File: src/rtl/sext_stream_unpacker_pkg.sv
// Shared types for the operand sign-extension stream unpacker.
// Holds the FSM state enum and the lane-count helper.
package ai_core_sext_pkg;

  typedef enum logic {
    IDLE,
    EMIT
  } sext_unp_state_t;

  function automatic int lanes_f(input int word_w, input int in_size);
    return word_w / in_size;
  endfunction

endpackage

File: src/rtl/sext_stream_unpacker_ext.sv
// Sign extender: replicates the MSB of i_x up to OUT_W bits.
// Ports: i_x (IN_W) in, o_y (OUT_W) out.
module sign_extender #(
  parameter int IN_W  = 9,
  parameter int OUT_W = 16
) (
  input  logic [IN_W-1:0]  i_x,
  output logic [OUT_W-1:0] o_y
);

  if (OUT_W > IN_W) begin : g_ext
    assign o_y = {{(OUT_W-IN_W){i_x[IN_W-1]}}, i_x};
  end else begin : g_trunc
    assign o_y = i_x[OUT_W-1:0];
  end

endmodule

File: src/rtl/sext_stream_unpacker.sv
// Unpacks IN_SIZE-bit lanes of a packed word, one per cycle, extended to OUT_SIZE.
// Ports: clk_i/rst_i, in_* word stream (valid/ready), out_* element stream, busy_o.
module sext_stream_unpacker
  import ai_core_sext_pkg::*;
#(
  parameter int   WORD_W   = 32,
  parameter int   IN_SIZE  = 8,
  parameter int   OUT_SIZE = 16,
  localparam int  LANES    = lanes_f(WORD_W, IN_SIZE),
  localparam int  CW       = $clog2(LANES + 1)
) (
  input  logic                clk_i,
  input  logic                rst_i,
  input  logic                in_valid_i,
  output logic                in_ready_o,
  input  logic [WORD_W-1:0]   in_data_i,
  input  logic [CW-1:0]       in_count_i,
  input  logic                in_last_i,
  input  logic                in_signed_i,
  output logic                out_valid_o,
  input  logic                out_ready_i,
  output logic [OUT_SIZE-1:0] out_data_o,
  output logic                out_last_o,
  output logic                busy_o
);

  localparam logic [CW-1:0] LANES_C = CW'(LANES);

  if ((WORD_W % IN_SIZE) != 0) begin : g_bad_word
    $error("WORD_W must be a multiple of IN_SIZE");
  end
  if (OUT_SIZE <= IN_SIZE) begin : g_bad_out
    $error("OUT_SIZE must exceed IN_SIZE");
  end

  sext_unp_state_t     r_state;
  sext_unp_state_t     w_state_nxt;
  logic [WORD_W-1:0]   r_data;
  logic [CW-1:0]       r_count;
  logic [CW-1:0]       r_idx;
  logic                r_last;
  logic                r_signed;

  logic                w_in_ready;
  logic                w_out_valid;
  logic                w_final;
  logic                w_fire;
  logic                w_load;
  logic [CW-1:0]       w_cnt_clamp;
  logic [IN_SIZE-1:0]  w_lane;
  logic [IN_SIZE:0]    w_ext_in;
  logic [OUT_SIZE-1:0] w_ext_out;

  // 0 or an out-of-range count means a full word
  assign w_cnt_clamp = ((in_count_i == '0) || (in_count_i > LANES_C))
                     ? LANES_C : in_count_i;

  assign w_final = (r_idx == (r_count - CW'(1)));
  assign w_fire  = w_out_valid & out_ready_i;
  assign w_load  = in_valid_i & w_in_ready;

  always_ff @(posedge clk_i or posedge rst_i) begin
    if (rst_i) begin
      r_state <= IDLE;
    end else begin
      r_state <= w_state_nxt;
    end
  end

  always_comb begin
    w_state_nxt = r_state;
    w_in_ready  = 1'b0;
    w_out_valid = 1'b0;
    unique case (r_state)
      IDLE: begin
        w_in_ready = 1'b1;
        if (in_valid_i) w_state_nxt = EMIT;
      end
      EMIT: begin
        w_out_valid = 1'b1;
        // final lane leaving: the input may refill in the same cycle
        if (out_ready_i && w_final) begin
          w_in_ready = 1'b1;
          if (!in_valid_i) w_state_nxt = IDLE;
        end
      end
      default: w_state_nxt = IDLE;
    endcase
  end

  always_ff @(posedge clk_i or posedge rst_i) begin
    if (rst_i) begin
      r_data   <= '0;
      r_count  <= '0;
      r_idx    <= '0;
      r_last   <= 1'b0;
      r_signed <= 1'b0;
    end else if (w_load) begin
      r_data   <= in_data_i;
      r_count  <= w_cnt_clamp;
      r_idx    <= '0;
      r_last   <= in_last_i;
      r_signed <= in_signed_i;
    end else if (w_fire && !w_final) begin
      r_idx    <= r_idx + CW'(1);
    end
  end

  always_comb begin
    w_lane = '0;
    for (int k = 0; k < LANES; k++) begin
      if (r_idx == CW'(k)) w_lane = r_data[k*IN_SIZE +: IN_SIZE];
    end
  end

  // extra top bit turns one sign extender into sign- or zero-extension
  assign w_ext_in = {r_signed & w_lane[IN_SIZE-1], w_lane};

  sign_extender #(IN_SIZE + 1, OUT_SIZE) u_ext (
    .i_x (w_ext_in),
    .o_y (w_ext_out)
  );

  assign in_ready_o  = w_in_ready;
  assign out_valid_o = w_out_valid;
  assign out_data_o  = w_out_valid ? w_ext_out : '0;
  assign out_last_o  = w_out_valid & r_last & w_final;
  assign busy_o      = (r_state == EMIT);

endmodule
File: config.mk
export PLATFORM = asap7
export DESIGN_NAME = sext_stream_unpacker
export DESIGN_NICKNAME = d
export VERILOG_FILES = /design/src/rtl/sext_stream_unpacker_pkg.sv /design/src/rtl/sext_stream_unpacker_ext.sv /design/src/rtl/sext_stream_unpacker.sv
export SDC_FILE = /design/constraint.sdc
export NUM_CORES = 1
export LEC_CHECK = 0
export ABC_AREA = 1
export BUFFER_PORTS_ARGS = -buffer_cell BUFx2_ASAP7_75t_R
export CORE_UTILIZATION = 55
export CORNER = TC
export CTS_BUF_LIST = BUFx4_ASAP7_75t_R
export DETAILED_ROUTE_END_ITERATION = 8
export PLACE_DENSITY = 0.86
export SYNTH_ARGS = -nofsm -noshare
export SYNTH_HDL_FRONTEND = slang
export SYNTH_SLANG_ARGS = --single-unit
File: constraint.sdc
# times in ps, capacitances in fF
create_clock -name clk_i -period 800 [get_ports clk_i]
set_input_delay 120 -clock clk_i [delete_from_list [all_inputs] [get_ports clk_i]]
set_output_delay 120 -clock clk_i [all_outputs]
set_load 2 [all_outputs]
==> impl_results.rst, run 1 <==
.. list-table::
   :header-rows: 1

   * - Metric
     - Value
   * - Final HPWL from detailed placement
     - 565 um
   * - Cell-internal power
     - 197 uW
   * - Part of the total power dissipated in the clock network
     - 8.8%
   * - Sort of element at the start of the critical path
     - flop
   * - Most frequent cell after synthesis
     - INVx1_ASAP7_75t_R
   * - Count of unique library cells instantiated by Yosys
     - 23
   * - Worst min-delay path class
     - reg2reg
   * - Min-Delay Endpoint
     - r_data[11]
   * - Overflow left after global routing
     - 0
   * - Port Buffer Count
     - 60
   * - Maximum capacitance violations
     - 0
   * - Highest achievable clock rate
     - 2130 MHz
   * - Average vias per placed instance
     - 6.25
   * - Number of cell instances on the worst register-to-register path
     - 7
   * - Count of nets left with antenna violations after detail routing
     - 0
   * - CP Launch Point
     - r_idx[0]
   * - Die outline area
     - 114 sq um
   * - Clk Latency, worst-skew pair
     - 57 ps
   * - Origin of the critical flop-to-flop path
     - r_idx[2]
   * - Worst Max-Slew Pin Slew
     - 257 ps
   * - Peak supply drop
     - 3.17 mV
   * - Longest Clk Path Bufs
     - 2
   * - Vias in the first global route
     - 2781
   * - Layout overhead on the synthesized area
     - 15.5%
   * - DRT Pass-1 Iters
     - 4
   * - Clock-pin slew reported for the worst setup and hold paths after clock tree synthesis
     - 24 ps
   * - Die height
     - 10.7 um
   * - Largest area contributor in the netlist
     - DFFASRHQNx1_ASAP7_75t_R
   * - Relative max-transition margin
     - 19.6%
   * - Ratio of total power to cell area
     - 8030 nW/um^2
   * - Post-synthesis instance area
     - 41.3 sq um
   * - Wire length on M4
     - 98 um
   * - Total DRC errors in the routed layout
     - 0
   * - Ratio of final minimum period to clock period
     - 58.7%
   * - GP Congestion
     - 0.538
   * - Static leakage
     - 29.1 nW
   * - Critical path start-end classification
     - reg2out
   * - Minimum period implied by the final worst setup slack
     - 470 ps
   * - Count of filler cells inserted in the layout
     - 394
   * - Mean cell area of the mapped netlist
     - 0.138 sq um
   * - Die outline width
     - 10.7 um
   * - Final core utilization
     - 66.1%
   * - Switching power as a share of total power
     - 48.7%
   * - Predominant post-synthesis flop cell
     - DFFASRHQNx1_ASAP7_75t_R
   * - Register area share after synthesis
     - 37.6%
   * - Number of slew-limit violations in the final report
     - 0
   * - Area share of the largest cell type after synthesis
     - 37.6%
   * - CTS Sinks
     - 41
   * - Start point of the worst min-delay path
     - r_data[11]
   * - Status
     - finished clean
   * - Overall global routing resource usage
     - 8.45%
   * - Worst Path Required
     - 680 ps
   * - TritonCTS clock tree
     - built
   * - I/O pin total
     - 61
   * - Maximum level of the CTS H-tree
     - 2
   * - Setup repair after global routing missed its margin
     - false
   * - Cell types with the largest area share after synthesis
     - DFFASRHQNx1_ASAP7_75t_R, NAND3x1_ASAP7_75t_R, OAI21x1_ASAP7_75t_R
   * - Data arrival time of the critical path
     - 350 ps
   * - Crit path max fanout
     - 11
   * - Sequential Power Share
     - 29.5%
   * - Commonest cells in the synthesized netlist
     - INVx1_ASAP7_75t_R, NAND2x1_ASAP7_75t_R, OAI21x1_ASAP7_75t_R, DFFASRHQNx1_ASAP7_75t_R, NAND3x1_ASAP7_75t_R
   * - Count of routing violations after the opening detailed-route iteration
     - 58
   * - Worst setup slack for register-to-register paths
     - 405 ps
   * - Share of post-route cells with drive strength above 1
     - 23.0%
   * - Routed length per placed instance
     - 1.66 um
   * - Post_cts resized
     - 0
   * - Synthesis Warnings
     - 1
   * - Number of hold-slack violations in the final timing report
     - 0
   * - Final net count
     - 422
   * - Rows
     - 31
   * - Setup TNS
     - 0 ps
   * - Combinational cell fraction of total power
     - 61.7%
   * - Count of endpoints failing setup in the final report
     - 0
   * - Number of instances in the synthesized netlist
     - 300
   * - Min-Delay Path Depth
     - 3
   * - Worst reg2reg path endpoint
     - r_data[9]
   * - Buffer count from post-CTS setup fixing
     - 0
   * - Wire length of the first global-routing pass
     - 1220 um
   * - Total via count after detailed routing
     - 2773
   * - Total detailed-routing wirelength
     - 736 um
   * - Total CTS buffers
     - 5
   * - Wire length on M3
     - 380 um
   * - Clock root buffer
     - BUFx4_ASAP7_75t_R
   * - Core Footprint
     - 72.3 sq um
   * - Psw
     - 187 uW
   * - Worst clock skew on the final layout
     - 3.29 ps
   * - Number of synthesized register bits
     - 41
   * - Routed length on M2
     - 221 um
   * - # hold bufs at CTS
     - 0
   * - Critical Path End Type
     - output port
   * - Starting density of the core
     - 57.2%
   * - Maximum number of pins on one net before global-route repair
     - 42
   * - FFs w/ async S/R, synth
     - 100%
   * - # diodes
     - 0
[metal layers]
metal	share of wire (%)	GRT usage [%]	up-vias
M2	30	16.8	1462
M3	52	18.1	194
M1	-	-	1079
M7	0	0	-
M5	4.8	3.00	0
M4	13	3.35	38
M6	0	0	0
[placed cells by master, fill, tap and decap left out]
master	count
AND2x2_ASAP7_75t_R	3
AND3x1_ASAP7_75t_R	4
AO21x1_ASAP7_75t_R	1
AO22x1_ASAP7_75t_R	9
AO32x1_ASAP7_75t_R	7
AOI21x1_ASAP7_75t_R	4
BUFx2_ASAP7_75t_R	60
BUFx3_ASAP7_75t_R	3
BUFx4_ASAP7_75t_R	6
DFFASRHQNx1_ASAP7_75t_R	41
INVx1_ASAP7_75t_R	48
INVx2_ASAP7_75t_R	3
NAND2x1_ASAP7_75t_R	46
NAND3x1_ASAP7_75t_R	38
NOR2x1_ASAP7_75t_R	10
NOR3x1_ASAP7_75t_R	2
OA21x2_ASAP7_75t_R	9
OAI21x1_ASAP7_75t_R	42
TIEHIx1_ASAP7_75t_R	41
XNOR2x2_ASAP7_75t_R	1
XOR2x1_ASAP7_75t_R	1
XOR2x2_ASAP7_75t_R	3
[power groups by stage]
stage | Sequential, mW | Combinational, mW | Clock (mW)
after floorplan | 0.108 | 0.224 | 0
after global placement | 0.114 | 0.233 | 0
after detailed placement | 0.115 | 0.238 | 0
after CTS | 0.113 | 0.238 | 0.0340
after global routing | 0.115 | 0.249 | 0.0360
final | 0.113 | 0.237 | 0.0338
[worst max-delay path, stage by stage (launching register included)]
cell	delay, ps
DFFASRHQNx1_ASAP7_75t_R	91
NOR2x1_ASAP7_75t_R	59
AND2x2_ASAP7_75t_R	36
AO22x1_ASAP7_75t_R	26
OA21x2_ASAP7_75t_R	25
AND2x2_ASAP7_75t_R	27
BUFx2_ASAP7_75t_R	26
[state kept, by name (all words and copies together), names as in the netlist]
register	cells
r_data	32
r_count	3
r_idx	3
busy_o	1
r_last	1
r_signed	1
[final cells by class]
cell class / count / area [sq um] / area share, %
multi-input cells: 180 / 21.1 / 44.2
flip-flops and latches: 41 / 15.5 / 32.5
repair buffers: 63 / 4.64 / 9.70
inverters: 49 / 2.16 / 4.52
well taps: 62 / 1.81 / 3.78
tie cells: 41 / 1.79 / 3.75
clock buffers: 6 / 0.612 / 1.28
clock inverters: 2 / 0.117 / 0.244
[worst max-delay path by stage]
stage | cells past startpoint | slack, ps | endpoint
floorplan | 7 | 438 | out_data_o[10]
global placement | 4 | 318 | r_idx[2]
detailed placement | 4 | 309 | r_idx[2]
CTS | 6 | 333 | out_data_o[14]
global route | 6 | 321 | out_data_o[14]
finish | 6 | 330 | out_data_o[14]
[cells by family after synthesis]
kind of cell              Yosys count  share of synthesized area [%]
AOI/OAI and AO/OA                  72                           20.2
xor gates and xnor gates            5                           1.97
buffers and inverters              78                           11.2
DFF                                41                           37.6
other                               1                          0.106
and+or+nand+nor                   103                           28.8
[metrics by stage]
step                      hold slack (ps)  power (mW)  instance area, sq um  std cells  setup WS [ps]
after detailed placement             66.1       0.353                  47.0        436            309
final                                65.7       0.384                  47.8        444            330
after global routing                 68.2       0.400                  47.8        444            321
after CTS                            65.4       0.386                  47.8        444            333
after global placement               65.2       0.348                  47.0        436            318
after floorplan                      64.0       0.331                  43.1        340            438
No activity file was read; power rests on OpenSTA's default activity.
==> run 2: changes to the inputs <==
- ABC_AREA: 1 -> 0
- PLACE_DENSITY: 0.86 -> 0.84
- clock period: 800 -> 470 ps (I/O delays scaled with it)
==> run 2 against run 1 <==
Compared with the run above:
- routed wire length is 72% higher
- worst hold slack worse by 13 ps
- flip-flop and latch count stayed put
- power is 110% higher
- combinational power is 120% higher
- core utilization is 4.0 points lower
- design area is 25% higher
- clock skew is 0.88 ps higher
- synthesized area is 31% higher
- final cell count is 29% higher
- sequential share of layout area is 6.5 points lower
==> impl_results.rst, run 2 <==
.. list-table::
   :header-rows: 1

   * - Metric
     - Value
   * - Biggest cell delay along the critical path
     - 107 ps
   * - Sequential Power Share
     - 26.0%
   * - Relative max-transition margin
     - 40.9%
   * - Predominant post-synthesis flop cell
     - DFFASRHQNx1_ASAP7_75t_R
   * - Clock-pin slew reported for the worst setup and hold paths after clock tree synthesis
     - 26 ps
   * - Area share of the largest cell type after synthesis
     - 28.7%
   * - Flip-flop count of the largest register after layout
     - 32
   * - Routed length on M2
     - 400 um
   * - Core Footprint
     - 96.1 sq um
   * - Maximum level of the CTS H-tree
     - 2
   * - Rows
     - 36
   * - Cell types with the largest area share after synthesis
     - DFFASRHQNx1_ASAP7_75t_R, AND3x1_ASAP7_75t_R, AOI211x1_ASAP7_75t_R
   * - Cell-internal power
     - 437 uW
   * - GP Congestion
     - 0.597
   * - Overflow left after global routing
     - 0
   * - Part of the total power dissipated in the clock network
     - 7.6%
   * - Total detailed-routing wirelength
     - 1270 um
   * - Count of unique library cells instantiated by Yosys
     - 35
   * - Total non-filler cell area in the finished layout
     - 59.6 sq um
   * - Number of slew-limit violations in the final report
     - 0
   * - Layout overhead on the synthesized area
     - 10.0%
   * - Die outline width
     - 11.9 um
   * - Count of routing violations after the opening detailed-route iteration
     - 245
   * - Wire length on M4
     - 164 um
   * - Wire length of the first global-routing pass
     - 2030 um
   * - Worst clock skew on the final layout
     - 4.17 ps
   * - Most common library cell in the layout ignoring fill and taps
     - AND3x1_ASAP7_75t_R
   * - Largest area contributor in the netlist
     - DFFASRHQNx1_ASAP7_75t_R
   * - Worst Max-Slew Pin Slew
     - 189 ps
   * - Die outline area
     - 142 sq um
   * - Crit path max fanout
     - 16
   * - FFs w/ async S/R, synth
     - 100%
   * - Synthesis Warnings
     - 1
   * - Commonest cells in the synthesized netlist
     - AND3x1_ASAP7_75t_R, AND2x2_ASAP7_75t_R, INVx1_ASAP7_75t_R, BUFx2_ASAP7_75t_R, DFFASRHQNx1_ASAP7_75t_R
   * - Final net count
     - 541
   * - Status
     - finished clean
   * - Routed length per placed instance
     - 2.21 um
   * - Setup TNS
     - 0 ps
   * - Vias in the first global route
     - 4366
   * - Register area share after synthesis
     - 28.7%
   * - # hold bufs at CTS
     - 0
   * - Count of nets left with antenna violations after detail routing
     - 0
   * - DRT Pass-1 Iters
     - 4
   * - Critical Path End Type
     - output port
   * - Share of post-route cells with drive strength above 1
     - 30.7%
   * - Overall global routing resource usage
     - 11.1%
   * - Hold Worst Slack
     - 52.7 ps
   * - Cell-by-cell listing of the critical path
     - INVx2 > OR3x1 > AO21x1 > AOI21x1 > AND2x2 > BUFx2
   * - Ratio of final minimum period to clock period
     - 91.8%
   * - Mean cell area of the mapped netlist
     - 0.125 sq um
   * - Number of synthesized register bits
     - 41
   * - Worst min-delay path class
     - in2async
   * - Data arrival time of the critical path
     - 361 ps
   * - Switching power as a share of total power
     - 44.5%
   * - Most frequent cell after synthesis
     - AND3x1_ASAP7_75t_R
   * - Ratio of total power to cell area
     - 13200 nW/um^2
   * - Total CTS buffers
     - 5
   * - Most flop-heavy register
     - r_data
   * - Starting density of the core
     - 56.4%
   * - Highest achievable clock rate
     - 2320 MHz
   * - Post-synthesis instance area
     - 54.2 sq um
   * - Combinational cell fraction of total power
     - 66.4%
   * - Final core utilization
     - 62.1%
   * - Total DRC errors in the routed layout
     - 0
   * - Instance area after placement
     - 58.9 sq um
   * - Post_cts resized
     - 0
   * - Critical path start-end classification
     - reg2out
   * - Top flop regs
     - r_data (32), r_count (3), r_idx (3)
   * - Max stage delay cell, worst path
     - DFFASRHQNx1_ASAP7_75t_R
   * - Number of hold-slack violations in the final timing report
     - 0
   * - # diodes
     - 0
   * - Maximum number of pins on one net before global-route repair
     - 75
   * - Count of endpoints failing setup in the final report
     - 0
   * - Die height
     - 11.9 um
   * - Static leakage
     - 41.9 nW
   * - Minimum period implied by the final worst setup slack
     - 431 ps
   * - Setup repair after global routing missed its margin
     - false
   * - Clock root buffer
     - BUFx4_ASAP7_75t_R
   * - Final HPWL from detailed placement
     - 839 um
   * - TritonCTS clock tree
     - built
   * - Sort of element at the start of the critical path
     - flop
   * - Worst Path Required
     - 400 ps
   * - I/O pin total
     - 61
   * - Peak supply drop
     - 5.22 mV
   * - Port Buffer Count
     - 60
   * - CTS Sinks
     - 41
   * - Clk Latency, worst-skew pair
     - 57 ps
   * - Psw
     - 350 uW
   * - Total via count after detailed routing
     - 4589
   * - Longest Clk Path Bufs
     - 2
   * - Average vias per placed instance
     - 8.01
   * - Number of instances in the synthesized netlist
     - 433
   * - Leading cell types in the layout, fill and taps excluded
     - AND3x1_ASAP7_75t_R, BUFx2_ASAP7_75t_R, AND2x2_ASAP7_75t_R
   * - Buffer count from post-CTS setup fixing
     - 0
   * - Maximum capacitance violations
     - 0
   * - Wire length on M3
     - 649 um
[run 2: worst max-delay path: cells and delay by family, from the launching register on]
kind	cells	cell delay [ps]
AND/OR/NAND/NOR	2	76
AO/OA/AOI/OAI	2	40
buffers and inverters	2	79
flip-flops	1	107
[run 2: logic make-up (layout without fill, tap and decap cells)]
group                     after synthesis  after routing  synth area share, %
and+or+nand+nor                       152            152                 25.7
other                                   1             41               0.0807
DFF                                    41             41                 28.7
buffers and inverters                 100            128                 12.3
AOI/OAI and AO/OA                     136            136                 32.3
xor gates and xnor gates                3              3                0.942
[run 2: power groups by stage]
stage               logic, mW  registers [mW]  clock network (mW)
finish                  0.523           0.204              0.0600
global route            0.543           0.207              0.0632
CTS                     0.518           0.202              0.0603
detailed placement      0.517           0.205                   0
global placement        0.505           0.204                   0
floorplan               0.510           0.182                   0
[run 2: area by class of cell]
type	instances	area, sq um
flip-flops and latches	41	15.5
inverters	49	2.17
repair buffers	71	5.34
clock inverters	2	0.131
tie cells	41	1.79
fillers	548	36.4
well taps	72	2.10
clock buffers	6	0.612
multi-input cells	291	31.9
[run 2: worst paths after layout]
kind / endpoint / startpoint / slack [ps] / depth (start not counted)
worst max-delay path: out_data_o[9] / r_idx[0] / 39 / 6
worst max register to register: r_count[0] / r_idx[0] / 81 / 6
min in group clk_i: r_signed / in_signed_i / 58 / 4
max in group asynchronous: r_idx[0] / rst_i / 386 / 3
worst min register to register: r_data[25] / r_data[25] / 75 / 2
worst min-delay path: r_data[3] / rst_i / 53 / 3
[run 2: metal layers]
metal	GRT usage, %	up-vias	part of all wire [%]
M7	0	-	0
M6	0	0	0
M5	2.82	0	4.0
M4	2.78	66	13
M3	23.7	432	51
M2	24.2	2426	32
M1	-	1665	-
[run 2: through the flow]
stage          power, mW  std cells  worst slack, ps
2_1_floorplan      0.692        473              151
3_3_place_gp       0.709        565             97.4
3_5_place_dp       0.722        565             88.8
4_1_cts            0.781        573             41.2
5_1_grt            0.813        573             28.0
6_report           0.787        573             38.5
==> run 3: changes to the inputs <==
- BUFFER_PORTS_ARGS: -buffer_cell BUFx2_ASAP7_75t_R -> unset
- DONT_BUFFER_PORTS: unset -> 1
- GPL_TIMING_DRIVEN: unset -> 0
- PLACE_DENSITY: 0.84 -> 0.79
==> run 3 against run 2 <==
Compared with the run above:
- power up 4.0%
- sequential share of layout area up 0.25 points
- clock power about the same
- clock-buffer cell count down 1
- maximum frequency up 5.5%
- combinational power up 8.2%
- via count up 0.52%
- largest cell class unchanged
==> impl_results.rst, run 3 (same netlist as run 2, synthesis figures left out) <==
.. list-table::
   :header-rows: 1

   * - Metric
     - Value
   * - Status
     - finished clean
   * - Clk Latency, worst-skew pair
     - 57 ps
   * - Biggest cell delay along the critical path
     - 87 ps
   * - Die height
     - 11.9 um
   * - Share of post-route cells with drive strength above 1
     - 28.2%
   * - Highest achievable clock rate
     - 2450 MHz
   * - Die outline area
     - 142 sq um
   * - Wire length on M3
     - 705 um
   * - Layout overhead on the synthesized area
     - 8.96%
   * - Clock-pin slew reported for the worst setup and hold paths after clock tree synthesis
     - 28 ps
   * - Worst Max-Slew Pin Slew
     - 103 ps
   * - I/O pin total
     - 61
   * - Buffer count from post-CTS setup fixing
     - 0
   * - CTS Sinks
     - 41
   * - Longest Clk Path Bufs
     - 2
   * - TritonCTS clock tree
     - built
   * - Relative max-transition margin
     - 67.7%
   * - WP buf/inv
     - 2
   * - Maximum capacitance violations
     - 0
   * - Wire length of the first global-routing pass
     - 2140 um
   * - Final HPWL from detailed placement
     - 1010 um
   * - Worst min-delay path class
     - in2async
   * - Most common library cell in the layout ignoring fill and taps
     - AND3x1_ASAP7_75t_R
   * - DRT Pass-1 Iters
     - 4
   * - Count of routing violations after the opening detailed-route iteration
     - 118
   * - Design Power
     - 819 uW
   * - Setup repair after global routing missed its margin
     - false
   * - Average vias per placed instance
     - 8.33
   * - Total DRC errors in the routed layout
     - 0
   * - Top flop regs
     - r_data (32), r_count (3), r_idx (3)
   * - Setup TNS
     - 0 ps
   * - Most flop-heavy register
     - r_data
   * - Total CTS buffers
     - 5
   * - Critical path start-end classification
     - reg2out
   * - Port Buffer Count
     - 0
   * - Worst clock skew on the final layout
     - 2.81 ps
   * - Cell-by-cell listing of the critical path
     - BUFx2 > OR3x1 > AO21x1 > AOI21x1 > AND2x2 > BUFx2
   * - Maximum number of pins on one net before global-route repair
     - 22
   * - CP dominant cell by count
     - BUFx2_ASAP7_75t_R
   * - Count of endpoints failing setup in the final report
     - 0
   * - Post_cts resized
     - 0
   * - GP Congestion
     - 0.612
   * - Overall global routing resource usage
     - 12.0%
   * - Ratio of final minimum period to clock period
     - 87.0%
   * - Routed length per placed instance
     - 2.51 um
   * - Flip-flop count of the largest register after layout
     - 32
   * - Max stage delay cell, worst path
     - DFFASRHQNx1_ASAP7_75t_R
   * - Number of slew-limit violations in the final report
     - 0
   * - Clock root buffer
     - BUFx4_ASAP7_75t_R
   * - Worst path top cell family by delay
     - flip-flops
   * - Critical Path End Type
     - output port
   * - Final net count
     - 522
   * - Overflow left after global routing
     - 0
   * - Rows
     - 36
   * - Maximum level of the CTS H-tree
     - 2
   * - Number of hold-slack violations in the final timing report
     - 0
   * - Data arrival time of the critical path
     - 338 ps
   * - Worst Path Required
     - 400 ps
   * - Routed length on M2
     - 455 um
   * - Crit path max fanout
     - 10
   * - Count of nets left with antenna violations after detail routing
     - 0
   * - # hold bufs at CTS
     - 0
   * - Vias in the first global route
     - 4193
   * - Static leakage
     - 42.8 nW
   * - Core Footprint
     - 96.1 sq um
   * - Ratio of total power to cell area
     - 13900 nW/um^2
   * - Leading cell types in the layout, fill and taps excluded
     - AND3x1_ASAP7_75t_R, AND2x2_ASAP7_75t_R, INVx1_ASAP7_75t_R
   * - Total detailed-routing wirelength
     - 1390 um
   * - Wire length on M4
     - 185 um
   * - # diodes
     - 0
   * - Total via count after detailed routing
     - 4613
   * - Sort of element at the start of the critical path
     - flop
   * - Peak supply drop
     - 4.55 mV
   * - Starting density of the core
     - 56.4%
   * - Minimum period implied by the final worst setup slack
     - 409 ps
   * - Die outline width
     - 11.9 um
[run 3: worst paths after layout]
kind                             startpoint        endpoint  slack (ps)  cells past startpoint
worst max-delay path               r_idx[0]  out_data_o[12]          61                      6
worst min-delay path                  rst_i      r_data[28]          12                      1
worst max register to register     r_idx[0]      r_data[23]         156                      7
worst min register to register       r_last          r_last          74                      2
max in group asynchronous             rst_i      r_data[11]         389                      2
min in group clk_i              in_signed_i        r_signed          39                      3
[run 3: layout make-up]
type	count	area (sq um)
multi-input combinational	291	31.9
clock buffer	5	0.510
buffer	51	4.51
clock inverter	3	0.219
tap	72	2.10
timing repair buffer	1	0.262
inverter	49	2.19
fill	544	37.0
tie	41	1.79
sequential	41	15.5
[run 3: power breakdown]
group	internal [mW]	leakage (nW)	total, mW	switching (mW)
clock	0.0218	0.827	0.0597	0.0379
combinational	0.289	35.9	0.566	0.276
sequential	0.147	6.12	0.193	0.0465
total	0.458	42.8	0.819	0.361
[run 3: worst reg2reg max path: cells and delay by family, from the launching register on]
kind	cells	stage delay (ps)
AOI/OAI and AO/OA	2	47
buffers and inverters	3	104
DFF	1	85
and+or+nand+nor	2	61
[run 3: metal layers]
layer	share of wire (%)	track usage, %	vias up
M1	-	-	1629
M2	33	27.9	2465
M3	51	25.3	464
M4	13	2.75	55
M5	3.0	2.04	0
M6	0	0	0
M7	0	0	-
[run 3: stage by stage]
stage	cells	util, %	cell area, sq um	hold slack (ps)	setup slack (ps)
3_5_place_dp	546	60.7	58.3	74.0	131
2_1_floorplan	473	-	55.9	70.1	151
3_3_place_gp	545	60.4	58.0	73.6	131
4_1_cts	554	61.5	59.0	13.6	63.1
5_1_grt	554	61.5	59.0	14.6	52.3
6_report	554	61.5	59.0	12.3	61.1
